File: config.mk
export PLATFORM = ihp-sg13g2
export DESIGN_NAME = mod3_residue_gen
export DESIGN_NICKNAME = d
export VERILOG_FILES = /design/src/rtl/mod3_residue_gen.sv
export SDC_FILE = /design/constraint.sdc
export NUM_CORES = 1
export LEC_CHECK = 0
export BUFFER_PORTS_ARGS = -buffer_cell sg13g2_buf_2
export CAP_MARGIN = 20
export CORE_MARGIN = 20
export CORE_UTILIZATION = 48
export CTS_CLUSTER_DIAMETER = 50
export CTS_CLUSTER_SIZE = 4
export DETAILED_ROUTE_END_ITERATION = 8
export GPL_ROUTABILITY_DRIVEN = 0
export PLACE_DENSITY_LB_ADDON = 0.1
export SYNTH_ARGS = -nofsm -noshare
export SYNTH_HDL_FRONTEND = slang
export SYNTH_SLANG_ARGS = --single-unit
File: constraint.sdc
create_clock -name clk -period 2.55 [get_ports clk]
set_clock_uncertainty 0.15 [all_clocks]
set_input_delay 0.3825 -clock clk [delete_from_list [all_inputs] [get_ports clk]]
set_output_delay 0.3825 -clock clk [all_outputs]
set_load 0.01 [all_outputs]
File: src/rtl/mod3_residue_gen.sv
// Serial mod-3 residue generator: folds a W-bit operand into X mod 3, one base-4 digit per clock.
// Fault points on the accumulator and the residue output share the global fault_en_bus/fault_val scheme.
module mod3_residue_gen #(
    parameter int W       = 32,
    parameter int NG      = 128,
    parameter int GID_ACC = 0,
    parameter int GID_OUT = 1
) (
    input  logic          clk,
    input  logic          rst_n,
    input  logic          in_valid,
    output logic          in_ready,
    input  logic [W-1:0]  in_data,
    input  logic [NG-1:0] fault_en_bus,
    input  logic          fault_val,
    output logic          out_valid,
    input  logic          out_ready,
    output logic [1:0]    out_res,
    output logic [W-1:0]  out_data
);

    localparam int ND = W / 2;
    localparam int CW = $clog2(ND + 1);

    typedef enum logic [1:0] {IDLE, RUN, DONE} state_t;

    state_t        state_q, state_d;
    logic [1:0]    acc_q, acc_d;
    logic [CW-1:0] cnt_q, cnt_d;
    logic [W-1:0]  shift_q, shift_d;
    logic [W-1:0]  oper_q, oper_d;
    logic [1:0]    sum;
    logic [1:0]    res_raw;
    logic          unused_fault_bits;

    // Operands are reduced by value, so a stray 11 behaves as 0 rather than 3.
    function automatic logic [1:0] mod3_add(input logic [1:0] a, input logic [1:0] b);
        logic [2:0] s;
        s = {1'b0, (a == 2'b11) ? 2'b00 : a} + {1'b0, (b == 2'b11) ? 2'b00 : b};
        if (s >= 3'd3) s = s - 3'd3;
        return s[1:0];
    endfunction

    assign sum = mod3_add(acc_q, shift_q[1:0]);

    always_comb begin
        state_d = state_q;
        acc_d   = acc_q;
        cnt_d   = cnt_q;
        shift_d = shift_q;
        oper_d  = oper_q;
        case (state_q)
            IDLE: begin
                if (in_valid) begin
                    oper_d  = in_data;
                    shift_d = in_data;
                    acc_d   = 2'b00;
                    cnt_d   = '0;
                    state_d = RUN;
                end
            end
            RUN: begin
                acc_d   = {sum[1], fault_en_bus[GID_ACC] ? fault_val : sum[0]};
                shift_d = shift_q >> 2;
                cnt_d   = cnt_q + CW'(1);
                if (cnt_q == CW'(ND - 1)) state_d = DONE;
            end
            DONE: begin
                if (out_ready) state_d = IDLE;
            end
            default: state_d = IDLE;
        endcase
    end

    always_ff @(posedge clk or negedge rst_n) begin
        if (!rst_n) begin
            state_q <= IDLE;
            acc_q   <= 2'b00;
            cnt_q   <= '0;
            shift_q <= '0;
            oper_q  <= '0;
        end else begin
            state_q <= state_d;
            acc_q   <= acc_d;
            cnt_q   <= cnt_d;
            shift_q <= shift_d;
            oper_q  <= oper_d;
        end
    end

    assign in_ready  = (state_q == IDLE);
    assign out_valid = (state_q == DONE);
    // The residue is only presented while a result is held; output fault muxes act in every state.
    assign res_raw    = (state_q == DONE) ? acc_q : 2'b00;
    assign out_res[0] = fault_en_bus[GID_OUT]     ? fault_val : res_raw[0];
    assign out_res[1] = fault_en_bus[GID_OUT + 1] ? fault_val : res_raw[1];
    assign out_data   = oper_q;

    assign unused_fault_bits = ^fault_en_bus;

endmodule

==> flow_metrics.env, run 1 <==
export IMPL_drv_fanout=1
export IMPL_placed_cells=329
export IMPL_power_total_mw=4.47
export IMPL_synth_seq_cells=73
export IMPL_wire_per_inst_um=27.7
export IMPL_layout_setup_ws_ns=0.881
export IMPL_vias=2034
export IMPL_timing_rr_end="shift_q[16]"
export IMPL_p_leak_nw=346
export IMPL_synth_top_area_share_pct=59.4
export IMPL_dieArea_um2=23100
export IMPL_worst_hold_path_type="input port to register"
export IMPL_slew_headroom_pct=81.4
export IMPL_grt_pass1_vias=2355
export IMPL_rr_worst_depth=5
export IMPL_register_area_um2=3580
export IMPL_vias_per_cell=5.76
export IMPL_critical_path_required_ns=2.02
export IMPL_arrival_ns=1.14
export IMPL_fillCellCount=593
export IMPL_io_pins=201
export IMPL_dpl_worst_slack_ns=0.830
export IMPL_synthTopCellsByArea="dfrbpq_1 59%, mux2_1 28%, buf_8 2.7%"
export IMPL_postRouteAntennaNets=0
export IMPL_synth_most_common_cell="mux2_1"
export IMPL_clock_fmax_mhz=599
export IMPL_nets=513
export IMPL_antenna_found_initial=0
export IMPL_die_w_um=152
export IMPL_drtIter0Drc=75
export IMPL_cts_buffers=17
export IMPL_route_detailed_drc=0
export IMPL_syn_cell_area_um2=6020
export IMPL_final_hold_viol_count=0
export IMPL_cp_slowest_cell="dfrbpq_1"
export IMPL_crit_path_max_incr_delay_ns=0.25
export IMPL_rows=28
export IMPL_crit_type="register to primary output"
export IMPL_violations="max-fanout violations"
export IMPL_syn_avg_cell_area_um2=25.3
export IMPL_cp_endpoint="out_res[1]"
export IMPL_fin_crit_sh_pct=65.4
export IMPL_peakVddDrop_mv=4.05
export IMPL_cap_violations=0
export IMPL_postCtsSetupRepairBufs=0
export IMPL_die_h_um=152
export IMPL_n_tap_cell=0
export IMPL_endpoint_kind="primary output"
export IMPL_synthCells=238
export IMPL_diodes=0
export IMPL_synth_top_flop_cell="dfrbpq_1"
export IMPL_status="finished, violations left"
export IMPL_cp_start_kind="register"
export IMPL_totalNegativeSetupSlack_ns=0
export IMPL_path_clk_slew_ns=0.03
export IMPL_finalSetupViolations=0
export IMPL_synthToLayoutAreaGrowth_pct=18.4
export IMPL_clock_latency_ns=0.33
export IMPL_fp_coreArea_um2=11800
export IMPL_yosysWarnings=1
export IMPL_cts_tree="built"
export IMPL_yosysTopAreaCell="dfrbpq_1"
export IMPL_path_cells="inv_1 -> nor2_1 -> nand2_1 -> o21ai_1 -> buf_2"
export IMPL_path_max_fanout=6
export IMPL_place_port_buffers=75
export IMPL_grt_max_degree=17
export IMPL_hold_buffers=0
export IMPL_period_minus_slack_ns=1.67
export IMPL_grt_overflow=0
export IMPL_startpoint="state_q[1]"
export IMPL_layoutNonFillerInstCount=353
export IMPL_grt_pass1_wl_um=15600
export IMPL_routed_wl_um=9760
export IMPL_clockBufferDepth=2
export IMPL_cts_num_sinks=73
export IMPL_slew_viol_final=0
export IMPL_rrSetupSlack_ns=0.93
export IMPL_grt_use_total_pct=6.03
export IMPL_firstDrtPassIters=4
export IMPL_synthesis_nets=403
export IMPL_r2r_start="state_q[0]"
export IMPL_htree_levels=4
export IMPL_power_density_nw_per_um2=628
export IMPL_start_util_pct=50.9
export IMPL_ctsResizeCount=0
export IMPL_utilization_pct=60.2
export IMPL_hpwl_um=7540
export IMPL_tightest_slew_ns=0.466
export IMPL_synth_cell_type_count=20
export IMPL_multi_input_area_um2=2190
export IMPL_cts_root_buf="buf_4"
export IMPL_ys_seq_area_share_pct=59.4
export IMPL_layout_drive_gt1_share_pct=29.5
export IMPL_rsz0062_at_grt="no"
export IMPL_ys_top_cells_by_count="93 x mux2_1, 73 x dfrbpq_1, 12 x nand2_1, 11 x o21ai_1, 8 x inv_1"
cells in the final DEF (no fill, tap or decap), types with 2 or more instances in the layout:
cell      instances
mux2_1           93
buf_2            81
dfrbpq_1         73
buf_1            22
buf_8            16
inv_1            15
nand2_1          12
o21ai_1          11
a22oi_1           6
nor2_1            4
and2_1            4
nand2b_1          3
mux2_2            3
a21oi_1           2
nor3_1            2
layout make-up:
class / instances / area share, %
flip-flops and latches: 73 / 50.2
multi-input cells: 145 / 30.7
repair buffers: 103 / 12.5
clock buffers: 17 / 5.50
inverters: 8 / 0.611
clock inverters: 7 / 0.534
cells by family after synthesis:
family,count (synthesis),share of synthesized area [%]
xor+xnor,1,0.241
mux,96,29.0
buf+inv,20,4.31
flops,73,59.4
compound gates,19,3.04
simple gates,29,4.01
worst min-delay path by stage:
stage / from / to / slack [ns] / cells after the start
final: out_ready / state_q[1] / 0.05 / 2
after global routing: out_ready / state_q[1] / 0.04 / 2
after CTS: out_ready / state_q[1] / 0.03 / 2
after detailed placement: shift_q[28] / shift_q[28] / 0.13 / 2
after global placement: shift_q[28] / shift_q[28] / 0.13 / 2
after floorplan: shift_q[28] / shift_q[28] / 0.11 / 2
power by group:
| part | total (mW) | internal (mW) | switching, mW |
|---|---|---|---|
| clock | 0.779 | 0.480 | 0.299 |
| combinational | 1.20 | 0.763 | 0.434 |
| sequential | 2.50 | 2.31 | 0.193 |
| total | 4.47 | 3.55 | 0.926 |
flip-flops by register name, indices dropped and copies added, names as in the netlist:
signal / count
out_data: 32
shift_q: 32
cnt_q: 5
acc_q: 2
state_q: 2
stage by stage:
step	cell area, µm²	hold slack (ns)
floorplan	6020	0.113
global placement	6700	0.126
detailed placement	6700	0.130
CTS	7130	0.0342
global route	7130	0.0366
finish	7130	0.0474
routing by layer:
metal	part of all wire (%)	wire length [µm]	GRT usage (%)
Metal5	0	0	0
Metal4	0.70	68	0
Metal3	46	4500	10.0
Metal2	53	5200	14.6
worst max-delay path: cells and delay by family, from the launching register on:
kind                   cells  cell delay (ns)
flip-flops                 1             0.25
AO/OA/AOI/OAI              1             0.09
buffers and inverters      2             0.18
AND/OR/NAND/NOR            2             0.28
No activity file was read; power rests on OpenSTA's default activity.
==> inputs of run 2 (changes only) <==
Settings changed: ABC_AREA set to 1, CORE_UTILIZATION 48 to 42.
Clock period 2.55 ns to 1.5 ns, I/O delays scaled along.
==> run 2 against run 1 <==
Compared with the run above: the flow still finishes with violations (max-fanout violations); non-clock buffer count increased by 55; total power increased by 66%; critical path depth increased by 1; routed wire length increased by 13%; worst setup slack got worse by 0.76 ns; synthesized cell count increased by 52%; global-route usage about the same; clock power increased by 71%; sequential power increased by 66%; combinational power increased by 64%; highest routed layer unchanged.
==> flow_metrics.env, run 2 <==
export IMPL_status="finished, violations left"
export IMPL_violations="max-fanout violations"
export IMPL_synth_most_common_cell="dfrbpq_1"
export IMPL_cp_start_kind="register"
export IMPL_register_area_um2=3580
export IMPL_arrival_ns=1.01
export IMPL_grt_pass1_wl_um=17900
export IMPL_placed_cells=465
export IMPL_slew_viol_final=0
export IMPL_synth_top_area_share_pct=58.9
export IMPL_postRouteAntennaNets=0
export IMPL_clock_fmax_mhz=724
export IMPL_peakVddDrop_mv=9.94
export IMPL_grt_use_total_pct=6.06
export IMPL_vias=2785
export IMPL_path_clk_slew_ns=0.03
export IMPL_cp_top_family="simple AND/OR/NAND/NOR gates"
export IMPL_crit_path_max_incr_delay_ns=0.18
export IMPL_rsz0062_at_grt="no"
export IMPL_cts_root_buf="buf_4"
export IMPL_firstDrtPassIters=4
export IMPL_rrSetupSlack_ns=0.26
export IMPL_crit_type="register to primary output"
export IMPL_power_density_nw_per_um2=946
export IMPL_rows=31
export IMPL_htree_levels=4
export IMPL_syn_avg_cell_area_um2=16.8
export IMPL_synth_seq_cells=73
export IMPL_grt_pass1_vias=3006
export IMPL_synthCells=361
export IMPL_synth_cell_type_count=19
export IMPL_switchingPower_mw=1.84
export IMPL_cp_slowest_cell="dfrbpq_1"
export IMPL_ys_seq_area_share_pct=58.9
export IMPL_dpl_instance_area_um2=6870
export IMPL_min_path_cells=3
export IMPL_p_leak_nw=437
export IMPL_final_common_cell="buf_2"
export IMPL_nets=684
export IMPL_synthToLayoutAreaGrowth_pct=29.7
export IMPL_cts_buffers=17
export IMPL_cap_violations=0
export IMPL_place_port_buffers=75
export IMPL_layoutNonFillerInstCount=524
export IMPL_fin_crit_sh_pct=92.1
export IMPL_die_w_um=160
export IMPL_timing_rr_end="out_data[25]"
export IMPL_rr_worst_depth=5
export IMPL_die_h_um=160
export IMPL_endpoint_kind="primary output"
export IMPL_worst_path_stages=6
export IMPL_antenna_found_initial=0
export IMPL_synthesis_nets=526
export IMPL_start_util_pct=43.2
export IMPL_clockBufferDepth=2
export IMPL_finalSetupViolations=0
export IMPL_grt_overflow=0
export IMPL_slew_headroom_pct=90.7
export IMPL_route_detailed_drc=0
export IMPL_yosysTopAreaCell="dfrbpq_1"
export IMPL_min_delay_start="in_valid"
export IMPL_postCtsSetupRepairBufs=0
export IMPL_layout_drive_gt1_share_pct=20.0
export IMPL_critical_path_required_ns=1.12
export IMPL_design_area_um2=7880
export IMPL_dieArea_um2=25700
export IMPL_worst_hold_path_type="input port to register"
export IMPL_cts_num_sinks=73
export IMPL_routed_wl_um=11000
export IMPL_synth_top_flop_cell="dfrbpq_1"
export IMPL_syn_cell_area_um2=6070
export IMPL_p_sw_share_pct=24.7
export IMPL_drtIter0Drc=95
export IMPL_cts_tree="built"
export IMPL_hold_ws_ns=0.0216
export IMPL_grt_max_degree=17
export IMPL_clkPwrFrac_pct=17.9
export IMPL_drv_fanout=1
export IMPL_p_int_mw=5.61
export IMPL_vias_per_cell=5.31
export IMPL_combPwrFrac_pct=26.4
export IMPL_r2r_start="state_q[0]"
export IMPL_n_tap_cell=0
export IMPL_multi_input_area_um2=1980
export IMPL_wire_per_inst_um=21.0
export IMPL_totalNegativeSetupSlack_ns=0
export IMPL_clock_latency_ns=0.33
export IMPL_fp_coreArea_um2=14100
export IMPL_path_cells="inv_1 -> nor2_1 -> inv_2 -> nor3_1 -> a21o_1 -> buf_2"
export IMPL_min_to="state_q[0]"
export IMPL_critPathBufInv=3
export IMPL_diodes=0
export IMPL_final_hold_viol_count=0
export IMPL_hpwl_um=8360
export IMPL_synthTopCellsByArea="dfrbpq_1 59%, o21ai_1 8.4%, nand2_1 7.1%"
export IMPL_mostFrequentLayoutCells="81 x buf_2, 73 x dfrbpq_1, 59 x nand2_1"
export IMPL_period_minus_slack_ns=1.38
export IMPL_ys_top_cells_by_count="73 x dfrbpq_1, 59 x nand2_1, 56 x o21ai_1, 41 x nor2_1, 40 x inv_1"
export IMPL_tightest_slew_ns=0.232
export IMPL_fillCellCount=803
export IMPL_pwr_share_seq_pct=55.7
export IMPL_io_pins=201
export IMPL_utilization_pct=56.0
export IMPL_path_max_fanout=3
export IMPL_yosysWarnings=1
run 2: worst max path at each step:
| stage | start | to | slack, ns |
|---|---|---|---|
| final | state_q[1] | out_res[1] | 0.12 |
| after global routing | state_q[1] | out_res[1] | 0.02 |
| after CTS | state_q[1] | out_res[1] | 0.08 |
| after detailed placement | in_valid | out_data[10] | 0.25 |
| after global placement | in_valid | out_data[27] | 0.28 |
| after floorplan | in_valid | shift_q[23] | 0.50 |
run 2: timing repair:
| action | in CTS | in global routing |
|---|---|---|
| hold endpoints to repair | 46 | 0 |
| hold buffers | 35 | 0 |
| gates resized for setup | 0 | 1 |
| endpoints found under the setup margin | 0 | 1 |
run 2: kinds of logic after synthesis:
group / Yosys count / share of synthesized area [%]
AOI/OAI and AO/OA: 90 / 13.6
and+or+nand+nor: 127 / 16.0
muxes: 10 / 2.99
buffers and inverters: 61 / 8.57
DFF: 73 / 58.9
run 2: cell type report:
| type | count | share of cell area (%) |
|---|---|---|
| clock buffers | 17 | 4.97 |
| flip-flops and latches | 73 | 45.4 |
| multi-input cells | 227 | 25.1 |
| repair buffers | 158 | 21.1 |
| clock inverters | 7 | 0.484 |
| inverters | 42 | 3.02 |
run 2: stage by stage:
| step | power, mW | worst slack (ns) |
|---|---|---|
| 6_report | 7.45 | 0.119 |
| 5_1_grt | 7.89 | 0.0173 |
| 4_1_cts | 7.53 | 0.0750 |
| 3_5_place_dp | 6.12 | 0.248 |
| 3_3_place_gp | 6.06 | 0.284 |
| 2_1_floorplan | 5.47 | 0.497 |
run 2: power groups by stage:
| stage | logic, mW | clock network [mW] | registers, mW |
|---|---|---|---|
| 6_report | 1.97 | 1.33 | 4.15 |
| 5_1_grt | 2.24 | 1.43 | 4.22 |
| 4_1_cts | 2.01 | 1.37 | 4.16 |
| 3_5_place_dp | 1.94 | 0 | 4.17 |
| 3_3_place_gp | 1.90 | 0 | 4.17 |
| 2_1_floorplan | 1.25 | 0 | 4.21 |
run 2: layer usage:
layer	vias up	track usage [%]	wire [µm]
Metal1	1541	-	-
Metal2	1228	14.7	5930
Metal3	16	10.1	5020
Metal4	0	0	76
Metal5	-	0	0
run 2: worst min-delay path, cell delays in order:
cell,delay (ns)
buf_2,0.07
nand2_1,0.11
nand2b_1,0.07
==> inputs of run 3 (changes only) <==
Settings changed: REMOVE_ABC_BUFFERS set to 1.
==> run 3 against run 2 <==
Compared with the run above: the flow still finishes with violations (max-fanout violations); sequential power about the same; critical path depth unchanged; core utilization increased by 0.18 points; clock power about the same; sequential share of layout area decreased by 0.15 points; total power increased by 0.72%; global-route usage increased by 0.054 points; critical endpoint is now out_res[0]; largest power group unchanged.
==> flow_metrics.env, run 3 (synthesized netlist as in run 2, its figures left out) <==
export IMPL_clock_fmax_mhz=730
export IMPL_synthToLayoutAreaGrowth_pct=30.1
export IMPL_cts_root_buf="buf_4"
export IMPL_postRouteAntennaNets=0
export IMPL_register_area_um2=3580
export IMPL_cp_start_kind="register"
export IMPL_rrSetupSlack_ns=0.24
export IMPL_switchingPower_mw=1.86
export IMPL_drtIter0Drc=83
export IMPL_rr_worst_depth=6
export IMPL_status="finished, violations left"
export IMPL_timing_rr_end="shift_q[12]"
export IMPL_critical_path_required_ns=1.12
export IMPL_rows=31
export IMPL_routed_wl_um=11200
export IMPL_fin_crit_sh_pct=91.3
export IMPL_combPwrFrac_pct=26.7
export IMPL_drv_fanout=1
export IMPL_min_to="acc_q[0]"
export IMPL_hold_ws_ns=0.00985
export IMPL_critPathMostFrequentCell="inv_1"
export IMPL_grt_use_total_pct=6.11
export IMPL_fillCellCount=788
export IMPL_p_leak_nw=438
export IMPL_antenna_found_initial=0
export IMPL_min_delay_start="fault_val"
export IMPL_postCtsSetupRepairBufs=0
export IMPL_place_port_buffers=75
export IMPL_slew_viol_final=0
export IMPL_path_cells="inv_1 -> nor2_1 -> inv_1 -> nor3_1 -> a21o_1 -> buf_2"
export IMPL_tightest_slew_ns=0.284
export IMPL_min_path_cells=5
export IMPL_n_tap_cell=0
export IMPL_violations="max-fanout violations"
export IMPL_final_hold_viol_count=0
export IMPL_wire_per_inst_um=21.2
export IMPL_path_max_fanout=3
export IMPL_grt_overflow=0
export IMPL_ctsResizeCount=0
export IMPL_dieArea_um2=25700
export IMPL_route_detailed_drc=0
export IMPL_r2r_start="state_q[1]"
export IMPL_path_clk_slew_ns=0.03
export IMPL_multi_input_area_um2=1980
export IMPL_endpoint_kind="primary output"
export IMPL_diodes=0
export IMPL_firstDrtPassIters=4
export IMPL_finalSetupViolations=0
export IMPL_rsz0062_at_grt="no"
export IMPL_cp_top_family="buffers and inverters"
export IMPL_arrival_ns=0.99
export IMPL_p_sw_share_pct=24.8
export IMPL_vias=2737
export IMPL_worst_hold_path_type="input port to register"
export IMPL_period_minus_slack_ns=1.37
export IMPL_cp_slowest_cell="dfrbpq_1"
export IMPL_mostFrequentLayoutCells="86 x buf_2, 73 x dfrbpq_1, 59 x nand2_1"
export IMPL_crit_type="register to primary output"
export IMPL_power_total_mw=7.50
export IMPL_die_w_um=160
export IMPL_clock_latency_ns=0.33
export IMPL_peakVddDrop_mv=9.38
export IMPL_slew_headroom_pct=88.7
export IMPL_clkPwrFrac_pct=17.9
export IMPL_clockBufferDepth=2
export IMPL_hpwl_um=8360
export IMPL_grt_pass1_wl_um=17900
export IMPL_fp_coreArea_um2=14100
export IMPL_startpoint="state_q[1]"
export IMPL_cts_tree="built"
export IMPL_grt_pass1_vias=2949
export IMPL_grt_max_degree=17
export IMPL_cts_buffers=17
export IMPL_p_int_mw=5.64
export IMPL_htree_levels=4
export IMPL_cap_violations=0
export IMPL_layout_drive_gt1_share_pct=20.6
export IMPL_hold_buffers=35
export IMPL_crit_path_max_incr_delay_ns=0.18
export IMPL_cts_num_sinks=73
export IMPL_power_density_nw_per_um2=949
export IMPL_final_common_cell="buf_2"
export IMPL_pwr_share_seq_pct=55.4
export IMPL_die_h_um=160
export IMPL_io_pins=201
export IMPL_vias_per_cell=5.17
export IMPL_critPathBufInv=3
export IMPL_nets=689
export IMPL_start_util_pct=43.2
run 3: cell types whose count changed in the layout (fill, tap and decap cells not counted), sizes merged:
cell	previous run	this run
buf	140	145
run 3: area by class of cell:
| type | count | area share, % |
|---|---|---|
| repair buffers | 163 | 21.3 |
| clock buffers | 17 | 4.96 |
| multi-input cells | 227 | 25.0 |
| flip-flops and latches | 73 | 45.2 |
| inverters | 42 | 2.98 |
| clock inverters | 7 | 0.482 |
run 3: worst max path at each step:
stage,to,slack (ns),cells past startpoint
5_1_grt,out_res[0],0.06,6
6_report,out_res[0],0.13,6
3_3_place_gp,state_q[1],0.22,6
2_1_floorplan,shift_q[30],-0.28,5
4_1_cts,out_res[0],0.11,6
3_5_place_dp,shift_q[12],0.21,6
run 3: power by group through the flow:
stage / Sequential (mW) / Clock (mW) / Combinational [mW]
after detailed placement: 4.18 / 0 / 1.98
after floorplan: 4.21 / 0 / 1.09
after global placement: 4.17 / 0 / 1.93
after CTS: 4.17 / 1.38 / 2.04
after global routing: 4.23 / 1.45 / 2.27
final: 4.16 / 1.34 / 2.00
run 3: worst min-delay path: stages:
cell and delay, ns:
buf_2 0.07, inv_1 0.03, a21oi_1 0.06, nand2_1 0.04
nand2_1 0.04
run 3: stage by stage:
step | util, % | cell area, µm² | TNS, ns | setup slack (ns) | cells
5_1_grt | 56.2 | 7900 | 0 | 0.0566 | 529
3_3_place_gp | 49.1 | 6900 | 0 | 0.224 | 470
3_5_place_dp | 49.1 | 6900 | 0 | 0.215 | 470
6_report | 56.2 | 7900 | 0 | 0.130 | 529
2_1_floorplan | - | 5790 | -10.56 | -0.276 | 342
4_1_cts | 56.2 | 7900 | 0 | 0.107 | 529
run 3: layer usage:
metal / GRT usage (%) / part of all wire [%] / routed length [µm]
Metal2: 15.2 / 55 / 6190
Metal3: 9.88 / 44 / 4880
Metal4: 0 / 0.99 / 111
Metal5: 0 / 0.17 / 19
